--- config.mk ---
export PLATFORM = ihp-sg13g2
export DESIGN_NAME = lcd_text_arbiter
export DESIGN_NICKNAME = d
export VERILOG_FILES = /design/src/rtl/lcd_text_arbiter.sv
export SDC_FILE = /design/constraint.sdc
export NUM_CORES = 1
export LEC_CHECK = 0
export ABC_AREA = 1
export BUFFER_PORTS_ARGS = -buffer_cell sg13g2_buf_2
export CAP_MARGIN = 20
export CORE_AREA = 18 18 424 427
export CTS_BUF_LIST = sg13g2_buf_8
export DETAILED_ROUTE_END_ITERATION = 10
export DIE_AREA = 0 0 442 445
export SLEW_MARGIN = 40
export SYNTH_ARGS = -nofsm -noshare
export SYNTH_HDL_FRONTEND = slang
export SYNTH_SLANG_ARGS = --single-unit
--- constraint.sdc ---
create_clock -name CLK -period 5.1 [get_ports CLK]
set_input_delay 1.02 -clock CLK [delete_from_list [all_inputs] [get_ports CLK]]
set_output_delay 1.02 -clock CLK [all_outputs]
set_load 0.01 [all_outputs]
--- src/rtl/lcd_text_arbiter.sv ---
// lcd_text_arbiter
// Shares one lcd_init text sender between N_REQ requesters. A round-robin
// arbiter picks a requester and latches its page. The block then pulses
// sendText and waits for a rising edge on sendingDone. The winner gets an
// ack, or an err if the watchdog expires first. A settle gap always follows.
//
// State table (state | meaning)
//   IDLE      | no transfer; arbitrate among req
//   LATCH     | copy the granted requester's page onto text
//   START     | one-cycle sendText pulse; arm watchdog and done-edge register
//   WAIT_DONE | wait for sendingDone rising edge or watchdog expiry
//   DONE      | one-cycle ack to the winner; advance rr pointer
//   ABORT     | one-cycle err to the winner; advance rr pointer
//   GAP       | settle time before the next grant
//
// Ports
//   CLK          in   system clock, posedge
//   RST_N        in   synchronous reset, active low
//   req          in   level request per requester, held until ack/err
//   req_text     in   page per requester, slot i = [i*8*TEXT_BYTES +: 8*TEXT_BYTES]
//   ack          out  one-cycle pulse, page sent
//   err          out  one-cycle pulse, transfer timed out
//   grant        out  one-hot owner from LATCH through DONE/ABORT
//   busy         out  high in every state except IDLE
//   sendText     out  one-cycle start pulse to lcd_init
//   text         out  latched page, stable while busy
//   sendingDone  in   completion from lcd_init; level or pulse, rising edge used
module lcd_text_arbiter #(
    parameter int N_REQ       = 4,
    parameter int TEXT_BYTES  = 32,
    parameter int TIMEOUT_CYC = 2000000,
    parameter int GAP_CYC     = 1000
) (
    input  logic                          CLK,
    input  logic                          RST_N,
    input  logic [N_REQ-1:0]              req,
    input  logic [N_REQ*8*TEXT_BYTES-1:0] req_text,
    output logic [N_REQ-1:0]              ack,
    output logic [N_REQ-1:0]              err,
    output logic [N_REQ-1:0]              grant,
    output logic                          busy,
    output logic                          sendText,
    output logic [8*TEXT_BYTES-1:0]       text,
    input  logic                          sendingDone
);

    localparam int W    = 8 * TEXT_BYTES;
    localparam int IDXW = (N_REQ > 1) ? $clog2(N_REQ) : 1;
    // The timer also counts out the gap, so it must be wide enough for both.
    localparam int TMAX = (TIMEOUT_CYC > GAP_CYC) ? TIMEOUT_CYC : GAP_CYC;
    localparam int TW   = $clog2(TMAX + 1);

    typedef enum logic [2:0] {
        S_IDLE, S_LATCH, S_START, S_WAIT_DONE, S_DONE, S_ABORT, S_GAP
    } state_t;

    state_t            state, state_next;
    logic [IDXW-1:0]   ptr;
    logic [IDXW-1:0]   gidx;
    logic [TW-1:0]     timer;
    logic [TW-1:0]     timer_inc;
    logic              done_q;
    logic              done_rise;
    logic              pick_found;
    logic [IDXW-1:0]   pick_idx;

    assign timer_inc = timer + TW'(1);
    assign done_rise = sendingDone & ~done_q;

    // Search from ptr upward with wrap. The scan runs in reverse order, so
    // the last hit written is the first requester at or after ptr.
    always_comb begin
        int c;
        pick_found = 1'b0;
        pick_idx   = '0;
        c          = 0;
        for (int k = N_REQ - 1; k >= 0; k--) begin
            c = int'(ptr) + k;
            if (c >= N_REQ) c = c - N_REQ;
            if (req[c]) begin
                pick_found = 1'b1;
                pick_idx   = IDXW'(c);
            end
        end
    end

    always_comb begin
        state_next = state;
        case (state)
            S_IDLE:      if (pick_found) state_next = S_LATCH;
            S_LATCH:     state_next = S_START;
            S_START:     state_next = S_WAIT_DONE;
            // The compare uses the incremented count. ABORT is therefore
            // the TIMEOUT_CYC-th cycle after START. A done edge in the same
            // cycle takes priority.
            S_WAIT_DONE: begin
                if (done_rise)
                    state_next = S_DONE;
                else if (timer_inc == TW'(TIMEOUT_CYC - 1))
                    state_next = S_ABORT;
            end
            S_DONE:      state_next = S_GAP;
            S_ABORT:     state_next = S_GAP;
            S_GAP: begin
                if (GAP_CYC == 0 || timer == TW'(GAP_CYC - 1))
                    state_next = S_IDLE;
            end
            default:     state_next = S_IDLE;
        endcase
    end

    always_comb begin
        busy     = (state != S_IDLE);
        sendText = (state == S_START);
        ack      = (state == S_DONE)  ? grant : '0;
        err      = (state == S_ABORT) ? grant : '0;
    end

    always_ff @(posedge CLK) begin
        if (!RST_N) begin
            state  <= S_IDLE;
            grant  <= '0;
            gidx   <= '0;
            ptr    <= '0;
            text   <= '0;
            timer  <= '0;
            done_q <= 1'b0;
        end else begin
            state <= state_next;
            case (state)
                S_IDLE: begin
                    if (pick_found) begin
                        grant <= N_REQ'(1) << pick_idx;
                        gidx  <= pick_idx;
                    end
                end
                S_LATCH: text <= req_text[gidx*W +: W];
                S_START: begin
                    timer  <= '0;
                    done_q <= sendingDone;
                end
                S_WAIT_DONE: begin
                    timer  <= timer_inc;
                    done_q <= sendingDone;
                end
                S_DONE, S_ABORT: begin
                    ptr   <= (gidx == IDXW'(N_REQ - 1)) ? '0 : gidx + IDXW'(1);
                    grant <= '0;
                    timer <= '0;
                end
                S_GAP:   timer <= timer_inc;
                default: ;
            endcase
        end
    end

endmodule

After elaboration in Yosys (flattened, before gate mapping) --
Cells that the tools add are included. Widths: inputs -> output; s select.
Word-level totals: logic and storage cells 86, register bits 289
Cells by class: equal/unequal tests 12, reduce and logical (&&, ||, !) cells 11, order comparisons 8, add/subtract/negate cells 9, multiplexer cells 35, shift operators 2, bitwise gates (word level) 2
Operators by type and width (count):
- $shiftx 1024x11->256 | 1
- $lt 32x4->1 const B | 4
- $mux 32 | 4
- $pmux 21 s2 | 1
- $add 21x1->21 const B | 1
- $eq 21x10->1 const B | 1
- $eq 21x21->1 const B | 1
- $pmux 3 s6 | 1
- $mux 1 | 12
- $mux 3 | 4
- $mux 4 | 3
- $sub 3x3->4 const B | 3
- $mux 2 | 5
- $eq 3x3->1 const B | 3
- $ge 3x3->1 const B | 3
- $bmux 1 s2 | 4
- $pmux 4 s2 | 1
- $add 2x2->3 const B | 2
- $eq 3x2->1 const B | 2
- $reduce_or 2->1 | 3
- $ne 2x2->1 const B | 2
- $reduce_and 2->1 | 2
- $reduce_bool 2->1 | 2
- $shl 1x2->4 const A | 1
- 13 further kinds | 13

Longest topological paths before layout --
Gate-level depths: netlist of run 1.
depth after elaboration 13, mapped depth 19, mapped depth without buffers 18

Least setup slack after synthesis of run 1 --
Ideal clock, no wire load.
path kind input port to flip-flop, from in RST_N, to reg timer[13], data arrival time 1.782 ns, setup time 0.128 ns, cell stages on the path 9, setup slack 3.191 ns, data required time 4.972 ns, path through buf_1 -> inv_1 -> nor2_1 -> buf_1 -> inv_1 -> nor2_1 -> buf_1 -> inv_1 -> o21ai_1
RTL lines:
- start, declared | line 35 | input logic RST_N,
- end signal, assigned | line 143 | timer <= timer_inc;
- end signal, assigned | line 151 | S_GAP: timer <= timer_inc;
- end, declared | line 60 | logic [TW-1:0] timer;

Worst setup path after layout of run 1 --
from reg gidx[0], to reg text[116]
On the way: cells in the longest elaborated chain, start to end 1
RTL lines:
- start, declared | line 59 | logic [IDXW-1:0] gidx;
- start signal, assigned | line 134 | gidx <= pick_idx;
- $shiftx 1024x11->256 | line 137 | S_LATCH: text <= req_text[gidx*W +: W];
- end signal, assigned | line 137
- end, declared | line 43 | output logic [8*TEXT_BYTES-1:0] text,
Every way passes these cells. A chain may end at the register's enable or synchronous reset.

==> flow_summary.toml, run 1 <==
[run_status]
status = "complete, no violations"

[place]
dp_hpwl_mm = 161.2
place_area_um2 = 50710
io_buffer_count = 1300
globalplace.congestion = 0.6539

[sta]
setup_viol = 0
fmax_mhz = 382.8
grt_setup_unrepaired = "false"
min_period_ns = 2.612
finalMaxSlewViolations = 0
max_slew_margin_pct = 57.48
tns_ns = 0
finalCritPeriodShare_pct = 51.22
hold_violations = 0
drv_fanout = 0
fin_skew_ns = 0.01689
tightestPinTransition_ns = 1.066

[grt]
grt_pass1_wl_mm = 234.2
grt_max_degree = 9
overflow = 0
track_usage_pct = 11.20
first_global_vias = 25060
antenna_found_initial = 15

[worst_setup_path]
cp_num_buf_inv = 8
worstPathRequired_ns = 5.31
r2r_end = "text[116]"
critical_path_class = "flop to flop"
crit_path_cell_trace = "buf_1 > buf_1 > buf_1 > buf_1 > buf_1 > buf_1 > buf_1 > buf_1 > mux2_1 > a22oi_1 > a21oi_1"
r2r-start = "gidx[0]"
crit_family = "buffers and inverters"
r2r_slack_ns = 2.49
path_common_cell = "buf_1"
crit_start = "gidx[0]"
cpMaxStageDelayCell = "dfrbpq_1"
crit_end = "text[116]"
crit_fanout = 8
reg2reg_depth = 11
endpoint_kind = "flop"
cp.arrival_ns = 2.82
path_depth = 11
critPathLaunchType = "flop"
cp_slowest_stage_delay_ns = 0.35

[cts]
numCtsBuffers = 46
cts_resized = 0
path_clk_slew_ns = 0.04
cts_setup_buffers = 0
tritoncts = "built"
ctsLongestPathBuffers = 3
hold_buffers = 0
worst_skew_pair.late_latency_ns = 0.33
cts-root-buf = "buf_8"
clkSinkCount = 289
h-tree-depth = 3

[pwr]
leakagePower_nw = 7240
ir_worst_vdd_mv = 3.489
power_density_nw_per_um2 = 219.7

[worst_hold_path]
hold_class = "flop to flop"
min_path_cells = 2

[yosys]
synth_top_area_cell = "dfrbpq_1"
synthTopCellsByArea = "dfrbpq_1 (39%), a21oi_1 (13%), mux2_1 (13%), a22oi_1 (7.8%), o21ai_1 (6.9%)"
syn-cell-area_um2 = 36230
synth_seq_area_share_pct = 39.09
synth_seq_cells = 289
synth_cell_types = 26
syn_inst = 2576
synth_top_area_share_pct = 39.09
avgSynthCellArea_um2 = 14.06
synth_warnings = 1

[detailed_routing]
ant_nets = 0
viasPerCell = 5.929
drtIter0Drc = 1817
wirelength_mm = 180.5
routedWlPerCell_um = 41.81
drt_pass1_iterations = 5
drc = 0
dr_total_vias = 25590

[final_layout]
n_fill_cell = 11200
drive_gt1_share_pct = 31.70
post-route-util_pct = 31.64
stdcell_area_um2 = 51900
fin_nets = 5341
syn2layout_area_growth_pct = 43.27

[floorplan]
die_area_um2 = 196700
floorplan.initialDensity_pct = 22.08
die_h_um = 445
num_tap_cells = 0
num_rows = 107
die_width_um = 442
io_pins = 1301
core_area_um2 = 164000

[job]
max_cap_violations = 0
==> registers in the layout, indices dropped and copies added (netlist names) <==
signal	flops
state	3
text	256
ptr	2
done_q	1
grant	4
gidx	2
timer	21
==> tightest hold or removal path: cells and delay by family (launching register included) <==
kind             cells  cell delay, ns
AO/OA/AOI/OAI        1            0.04
AND/OR/NAND/NOR      1            0.04
flip-flops           1            0.18
==> report_power, final <==
part	internal [mW]	switching (mW)	total, mW
sequential	4.20	0.383	4.58
combinational	2.11	3.33	5.44
clock	0.713	0.661	1.38
==> logic make-up (layout without fill, tap and decap cells) <==
family / Yosys count / after routing / share of synthesized area (%)
flops: 289 / 289 / 39.09
other cells: 1 / 290 / 0.02004
compound gates: 1063 / 1063 / 27.91
simple gates: 409 / 409 / 9.974
buf+inv: 550 / 2001 / 9.859
mux: 256 / 256 / 12.82
xor+xnor: 8 / 8 / 0.3206
==> layout by cell type, fill, tap and decap left out, drive strengths merged <==
master,n
buf,1696
a21oi,525
inv,305
dfrbpq,289
tiehi,289
o21ai,276
a22oi,262
nand2b,259
mux2,256
nand2,54
nor2,46
nand3,18
nor3,13
xnor2,7
nand4,7
nor2b,6
nor4,3
and2,2
antennanp,1
nand3b,1
xor2,1
==> per-stage QoR <==
stage | instances | hold slack [ns] | setup WS [ns] | power (mW)
2_1_floorplan | 2864 | 0.2677 | 3.191 | 7.493
3_3_place_gp | 4262 | 0.2801 | 2.384 | 9.976
3_5_place_dp | 4262 | 0.2820 | 2.392 | 10.03
4_1_cts | 4315 | 0.2925 | 2.437 | 11.41
5_1_grt | 4316 | 0.3080 | 2.244 | 12.06
6_report | 4316 | 0.2926 | 2.488 | 11.40
==> how the worst min path moves through the flow <==
stage                     slack (ns)  endpoint      from
after floorplan                 0.27  timer[8]  timer[8]
after global placement          0.28  timer[8]  timer[8]
after detailed placement        0.28  timer[8]  timer[8]
after CTS                       0.29  timer[8]  timer[8]
after global routing            0.31  timer[8]  timer[8]
final                           0.29  timer[8]  timer[8]
==> cells in the mapped netlist (all sizes together) <==
master	number
nor2	46
nand2	54
nand3b	1
a21oi	525
and2	2
xor2	1
tiehi	1
nand2b	259
nor2b	6
inv	301
nand4	7
nor4	3
buf	249
a22oi	262
dfrbpq	289
o21ai	276
nor3	13
xnor2	7
mux2	256
nand3	18
==> area by class of cell <==
class                      instances  area (um2)  share of cell area [%]
multi-input combinational       1736       18490                   35.63
timing repair buffer            1647       14320                   27.59
clock inverter                     4       27.22                 0.05244
inverter                         301        1646                   3.171
tie                              289        2097                   4.041
sequential                       289       14160                   27.28
clock buffer                      49        1156                   2.227
antenna                            1       5.443                 0.01049
==> metal layers <==
metal | track usage, % | vias up | routed length, um | share of wire, %
Metal1 | - | 12360 | - | -
Metal2 | 27.26 | 12220 | 91050 | 50
Metal5 | 0 | - | 260 | 0.14
Metal4 | 0.4329 | 40 | 9231 | 5.1
Metal3 | 18.05 | 966 | 79910 | 44
Power figures use the tool's default switching activity.
==> run 2, diff against run 1 <==
Clock period 5.1 ns to 2.6 ns, I/O delays scaled along.
==> flow_summary.toml, run 2 (same netlist as run 1, synthesis figures left out) <==
[run_status]
status = "complete, no violations"

[final_layout]
drive_gt1_share_pct = 32.00
n_fill_cell = 11200
top_register = "text"
fin_nets = 5366
largestRegisters = "text (256), timer (21), grant (4)"
multiInputGateArea_um2 = 18490
syn2layout_area_growth_pct = 44.27
mostFrequentLayoutCell = "buf_2"
seqCellArea_um2 = 14160
fin_cells = 4347
stdcell_area_um2 = 52270
largest_reg_flops = 256
final_cell_mix = "buf_2 (1,309), a21oi_1 (525), buf_1 (351)"

[floorplan]
num_tap_cells = 0
die_width_um = 442
die_h_um = 445
floorplan.initialDensity_pct = 22.08
die_area_um2 = 196700
io_pins = 1301
num_rows = 107
core_area_um2 = 164000

[grt]
first_global_vias = 25370
antenna_found_initial = 14
track_usage_pct = 11.30
overflow = 0
grt_max_degree = 9
grt_pass1_wl_mm = 235.9

[cts]
ctsLongestPathBuffers = 3
clkSinkCount = 289
path_clk_slew_ns = 0.04
worst_skew_pair.late_latency_ns = 0.33
cts_resized = 0
hold_buffers = 0
numCtsBuffers = 47
cts_setup_buffers = 0
cts-root-buf = "buf_8"
h-tree-depth = 3
tritoncts = "built"

[place]
io_buffer_count = 1300
dp_hpwl_mm = 161.8
place_area_um2 = 51010
dp_cells = 4286
globalplace.congestion = 0.6520
place_ws_ns = 0.5420

[worst_setup_path]
cpMaxStageDelayCell = "nand4_1"
crit_family = "simple AND/OR/NAND/NOR gates"
critPathLaunchType = "flop"
crit_fanout = 7
cp_slowest_stage_delay_ns = 0.22
crit_path_cell_trace = "nand2_2 > nor3_2 > nand4_1 > nor3_2 > nand4_1 > nor3_2 > nand3_1 > nand2_2 > nand3_1 > nand2_2 > nand3_1 > nand2_1 > nor2b_2"
critical_path_class = "flop to flop"
worstPathRequired_ns = 2.80
cp.arrival_ns = 2.15
endpoint_kind = "flop"
cp_num_buf_inv = 0

[pwr]
leakagePower_nw = 7212
ir_worst_vdd_mv = 7.490
power_density_nw_per_um2 = 431.1

[sta]
tns_ns = 0
max_slew_margin_pct = 80.99
grt_setup_unrepaired = "false"
tightestPinTransition_ns = 0.4767
drv_fanout = 0
setup_viol = 0
finalCritPeriodShare_pct = 75.15
min_period_ns = 1.954
hold_violations = 0
finalMaxSlewViolations = 0
fmax_mhz = 511.8
setup_ws_ns = 0.6461
fin_skew_ns = 0.01539

[detailed_routing]
routedWlPerCell_um = 41.59
dr_total_vias = 25540
wirelength_mm = 180.8
metal4WireLength_mm = 8.445
viasPerCell = 5.875
drtIter0Drc = 1734
drt_pass1_iterations = 4
ant_nets = 0
drc = 0
wirelength_metal2_mm = 91.91
routed-wl-metal3_mm = 80.24

[worst_hold_path]
hold_class = "flop to flop"

[job]
max_cap_violations = 0
-- run 2: worst paths after layout --
kind	endpoint	slack [ns]	cells past startpoint	startpoint
max	state[2]	0.65	13	timer[1]
min reg2reg	timer[8]	0.30	2	timer[8]
min	timer[8]	0.30	2	timer[8]
max reg2reg	state[2]	0.65	13	timer[1]
-- run 2: where the power goes --
group          switching, mW  internal [mW]
registers              0.710           8.24
logic                   6.56           4.27
clock network           1.31           1.43
total                   8.58           13.9
-- run 2: area by class of cell --
class / instances / area share (%)
Multi-Input combinational cell: 1736 / 35.38
Timing Repair Buffer: 1671 / 27.97
Sequential cell: 289 / 27.09
Tie cell: 289 / 4.013
Inverter: 301 / 3.149
Clock buffer: 50 / 2.256
Clock inverter: 5 / 0.08331
Antenna cell: 6 / 0.06248
-- run 2: metal layers --
metal / share of wire [%] / vias to the layer above / GRT usage [%]
Metal1: - / 12410 / -
Metal2: 51 / 12220 / 27.36
Metal3: 44 / 880 / 18.37
Metal4: 4.7 / 25 / 0.3817
Metal5: 0.12 / - / 0
-- run 2: worst min-delay path, delay by kind of cell, from the launching register on --
family,cells,cell delay [ns]
AO/OA/AOI/OAI,1,0.04
AND/OR/NAND/NOR,1,0.04
flip-flops,1,0.18
-- run 2: per-stage QoR --
step	total power [mW]	hold slack (ns)	utilization [%]
after CTS	22.55	0.2950	31.84
after floorplan	14.70	0.2677	-
after global placement	19.72	0.2844	31.10
final	22.53	0.2980	31.86
after detailed placement	19.81	0.2832	31.10
after global routing	23.85	0.3139	31.85
==> run 3, diff against run 2 <==
Settings changed: ABC_AREA 1 to 0.
Clock period 2.6 ns to 1.75 ns, I/O delays scaled along.
==> flow_summary.toml, run 3 <==
[run_status]
status = "complete, no violations"

[yosys]
syn_inst = 1723
synth_seq_cells = 289
syn-cell-area_um2 = 34150
synth_comb_area_leader = "multiplexers"
ys.flop_type = "dfrbpq_1"
synth_cell_types = 30
ys_top_cells_by_count = "dfrbpq_1 (289), a21oi_1 (286), nor2_1 (277), nor2b_1 (262), mux4_1 (256)"
synthTopCellsByArea = "dfrbpq_1 (41%), mux4_1 (29%), a21oi_1 (7.6%), nor2b_1 (7.0%), nor2_1 (5.9%)"
synth.mux.area_fraction_pct = 28.83
yosysMostFrequentCell = "dfrbpq_1"
synth_top_area_cell = "dfrbpq_1"
synth_warnings = 1
yosys.area_share.simple_pct = 15.77
synth_top_area_share_pct = 41.45
avgSynthCellArea_um2 = 19.82
synth-xor-area-share_pct = 0.2550
synth_seq_area_share_pct = 41.45
synth_compound_area_share_pct = 8.728

[sta]
fmax_mhz = 628.7
grt_setup_unrepaired = "false"
tightestPinTransition_ns = 0.3227
setup_ws_ns = 0.1595
finalCritPeriodShare_pct = 90.89
drv_fanout = 0
max_slew_margin_pct = 87.13
fin_skew_ns = 0.01393
tns_ns = 0
hold_violations = 0
timing.hold.ws_ns = 0.2238
setup_viol = 0
min_period_ns = 1.590
finalMaxSlewViolations = 0

[cts]
ctsLongestPathBuffers = 3
path_clk_slew_ns = 0.03
worst_skew_pair.late_latency_ns = 0.33
cts-root-buf = "buf_8"
h-tree-depth = 3
cts_setup_buffers = 0
clkSinkCount = 289
tritoncts = "built"
numCtsBuffers = 46

[place]
place_ws_ns = 0.2636
dp_hpwl_mm = 160.2
io_buffer_count = 1300
globalplace.congestion = 0.6812

[final_layout]
multiInputGateArea_um2 = 18310
top_register = "text"
syn2layout_area_growth_pct = 47.52
largest_reg_flops = 256
seqCellArea_um2 = 14160
fin_nets = 4482
mostFrequentLayoutCell = "buf_2"
n_fill_cell = 10950
drive_gt1_share_pct = 42.10
largestRegisters = "text (256), timer (21), grant (4)"
final_cell_mix = "buf_2 (1,352), dfrbpq_1 (289), tiehi (289)"

[pwr]
combPwrFrac_pct = 25.6
power.total_mw = 18.74
p_int_mw = 14.28
ir_worst_vdd_mv = 6.087
seqPwrFrac_pct = 52.8
p_switching_mw = 4.445
swShare_pct = 23.72
pwr-share-clk_pct = 21.6
leakagePower_nw = 7394
power_density_nw_per_um2 = 371.8

[grt]
antenna_found_initial = 16
overflow = 0
grt_max_degree = 9
grt_pass1_wl_mm = 226.8
track_usage_pct = 11.16
first_global_vias = 21320

[floorplan]
die_h_um = 445
num_rows = 107
die_width_um = 442
core_area_um2 = 164000
floorplan.initialDensity_pct = 20.82
num_tap_cells = 0
die_area_um2 = 196700
io_pins = 1301

[worst_setup_path]
cp.arrival_ns = 1.24
worstPathRequired_ns = 1.40
crit_fanout = 7
critical_path_class = "flop to output port"
endpoint_kind = "output port"
crit_path_cell_trace = "buf_2 > nor2b_1 > and2_1 > and2_1 > buf_2"
cpMaxStageDelayCell = "dfrbpq_1"
cp_num_buf_inv = 2
crit_family = "simple AND/OR/NAND/NOR gates"
critPathLaunchType = "flop"
cp_slowest_stage_delay_ns = 0.26

[detailed_routing]
routedWlPerCell_um = 51.36
drc = 0
ant_nets = 0
metal4WireLength_mm = 4.486
drt_pass1_iterations = 4
wirelength_metal2_mm = 83.89
routed-wl-metal3_mm = 88.62
viasPerCell = 5.848
drtIter0Drc = 1224
dr_total_vias = 20220
wirelength_mm = 177.5

[job]
max_cap_violations = 0

[worst_hold_path]
hold_class = "input pin to flop"
## run 3: cell count changes after synthesis, sizes merged, moves of 239 or more
cell and delta:
o21ai -247, nor2b +256, a21oi -239, mux2 -251
nand2b -255, inv -289, a22oi -259, mux4 +256
## run 3: worst min-delay path, delay by kind of cell
family                 cells  cell delay (ns)
buffers and inverters      1             0.07
AND/OR/NAND/NOR            1             0.03
AO/OA/AOI/OAI              1             0.05
## run 3: what timing repair did
| action | in CTS | in global routing |
|---|---|---|
| endpoints found under the setup margin | 4 | 9 |
| hold endpoints to repair | 0 | 0 |
| hold buffers | 0 | 0 |
| resized for setup | 1 | 4 |
## run 3: cells by family after synthesis
logic type      Yosys count
simple gates            641
compound gates          325
flops                   289
mux                     261
buf+inv                 200
xor+xnor                  6
other cells               1
## run 3: final timing paths
path,startpoint,slack [ns],cells after the start,to
worst max-delay path,state[2],0.16,5,err[1]
worst min-delay path,sendingDone,0.22,3,done_q
worst max register to register,gidx[1],0.23,9,text[211]
worst min register to register,text[191],0.30,2,text[191]
## run 3: metal layers
layer   track usage [%]  up-vias  share of wire [%]
Metal1                -     9946                  -
Metal2            24.27     9661                 47
Metal3            20.29      570                 50
Metal4           0.3305       41                2.5
Metal5          0.05490        -               0.30
## run 3: cell type report
type | instances | area share (%)
antenna | 1 | 0.01080
clock buffer | 50 | 2.341
clock inverter | 3 | 0.03601
inverter | 12 | 0.1296
multi-input combinational | 1233 | 36.34
sequential | 289 | 28.10
tie | 289 | 4.163
timing repair buffer | 1580 | 28.88
## run 3: power groups by stage
| stage | combinational [mW] | sequential, mW | clock [mW] |
|---|---|---|---|
| 2_1_floorplan | 2.39 | 9.99 | 0 |
| 3_3_place_gp | 4.73 | 9.98 | 0 |
| 4_1_cts | 4.78 | 9.90 | 4.07 |
| 5_1_grt | 5.13 | 9.93 | 4.32 |
| 6_report | 4.79 | 9.90 | 4.05 |
| 3_5_place_dp | 4.75 | 10.0 | 0 |
## run 3: per-stage QoR
stage / instances / util, % / instance area, um2
finish: 3457 / 30.71 / 50380
global route: 3457 / 30.71 / 50380
CTS: 3456 / 30.70 / 50370
detailed placement: 3403 / 29.97 / 49170
global placement: 3402 / 29.97 / 49160
floorplan: 2011 / - / 36240
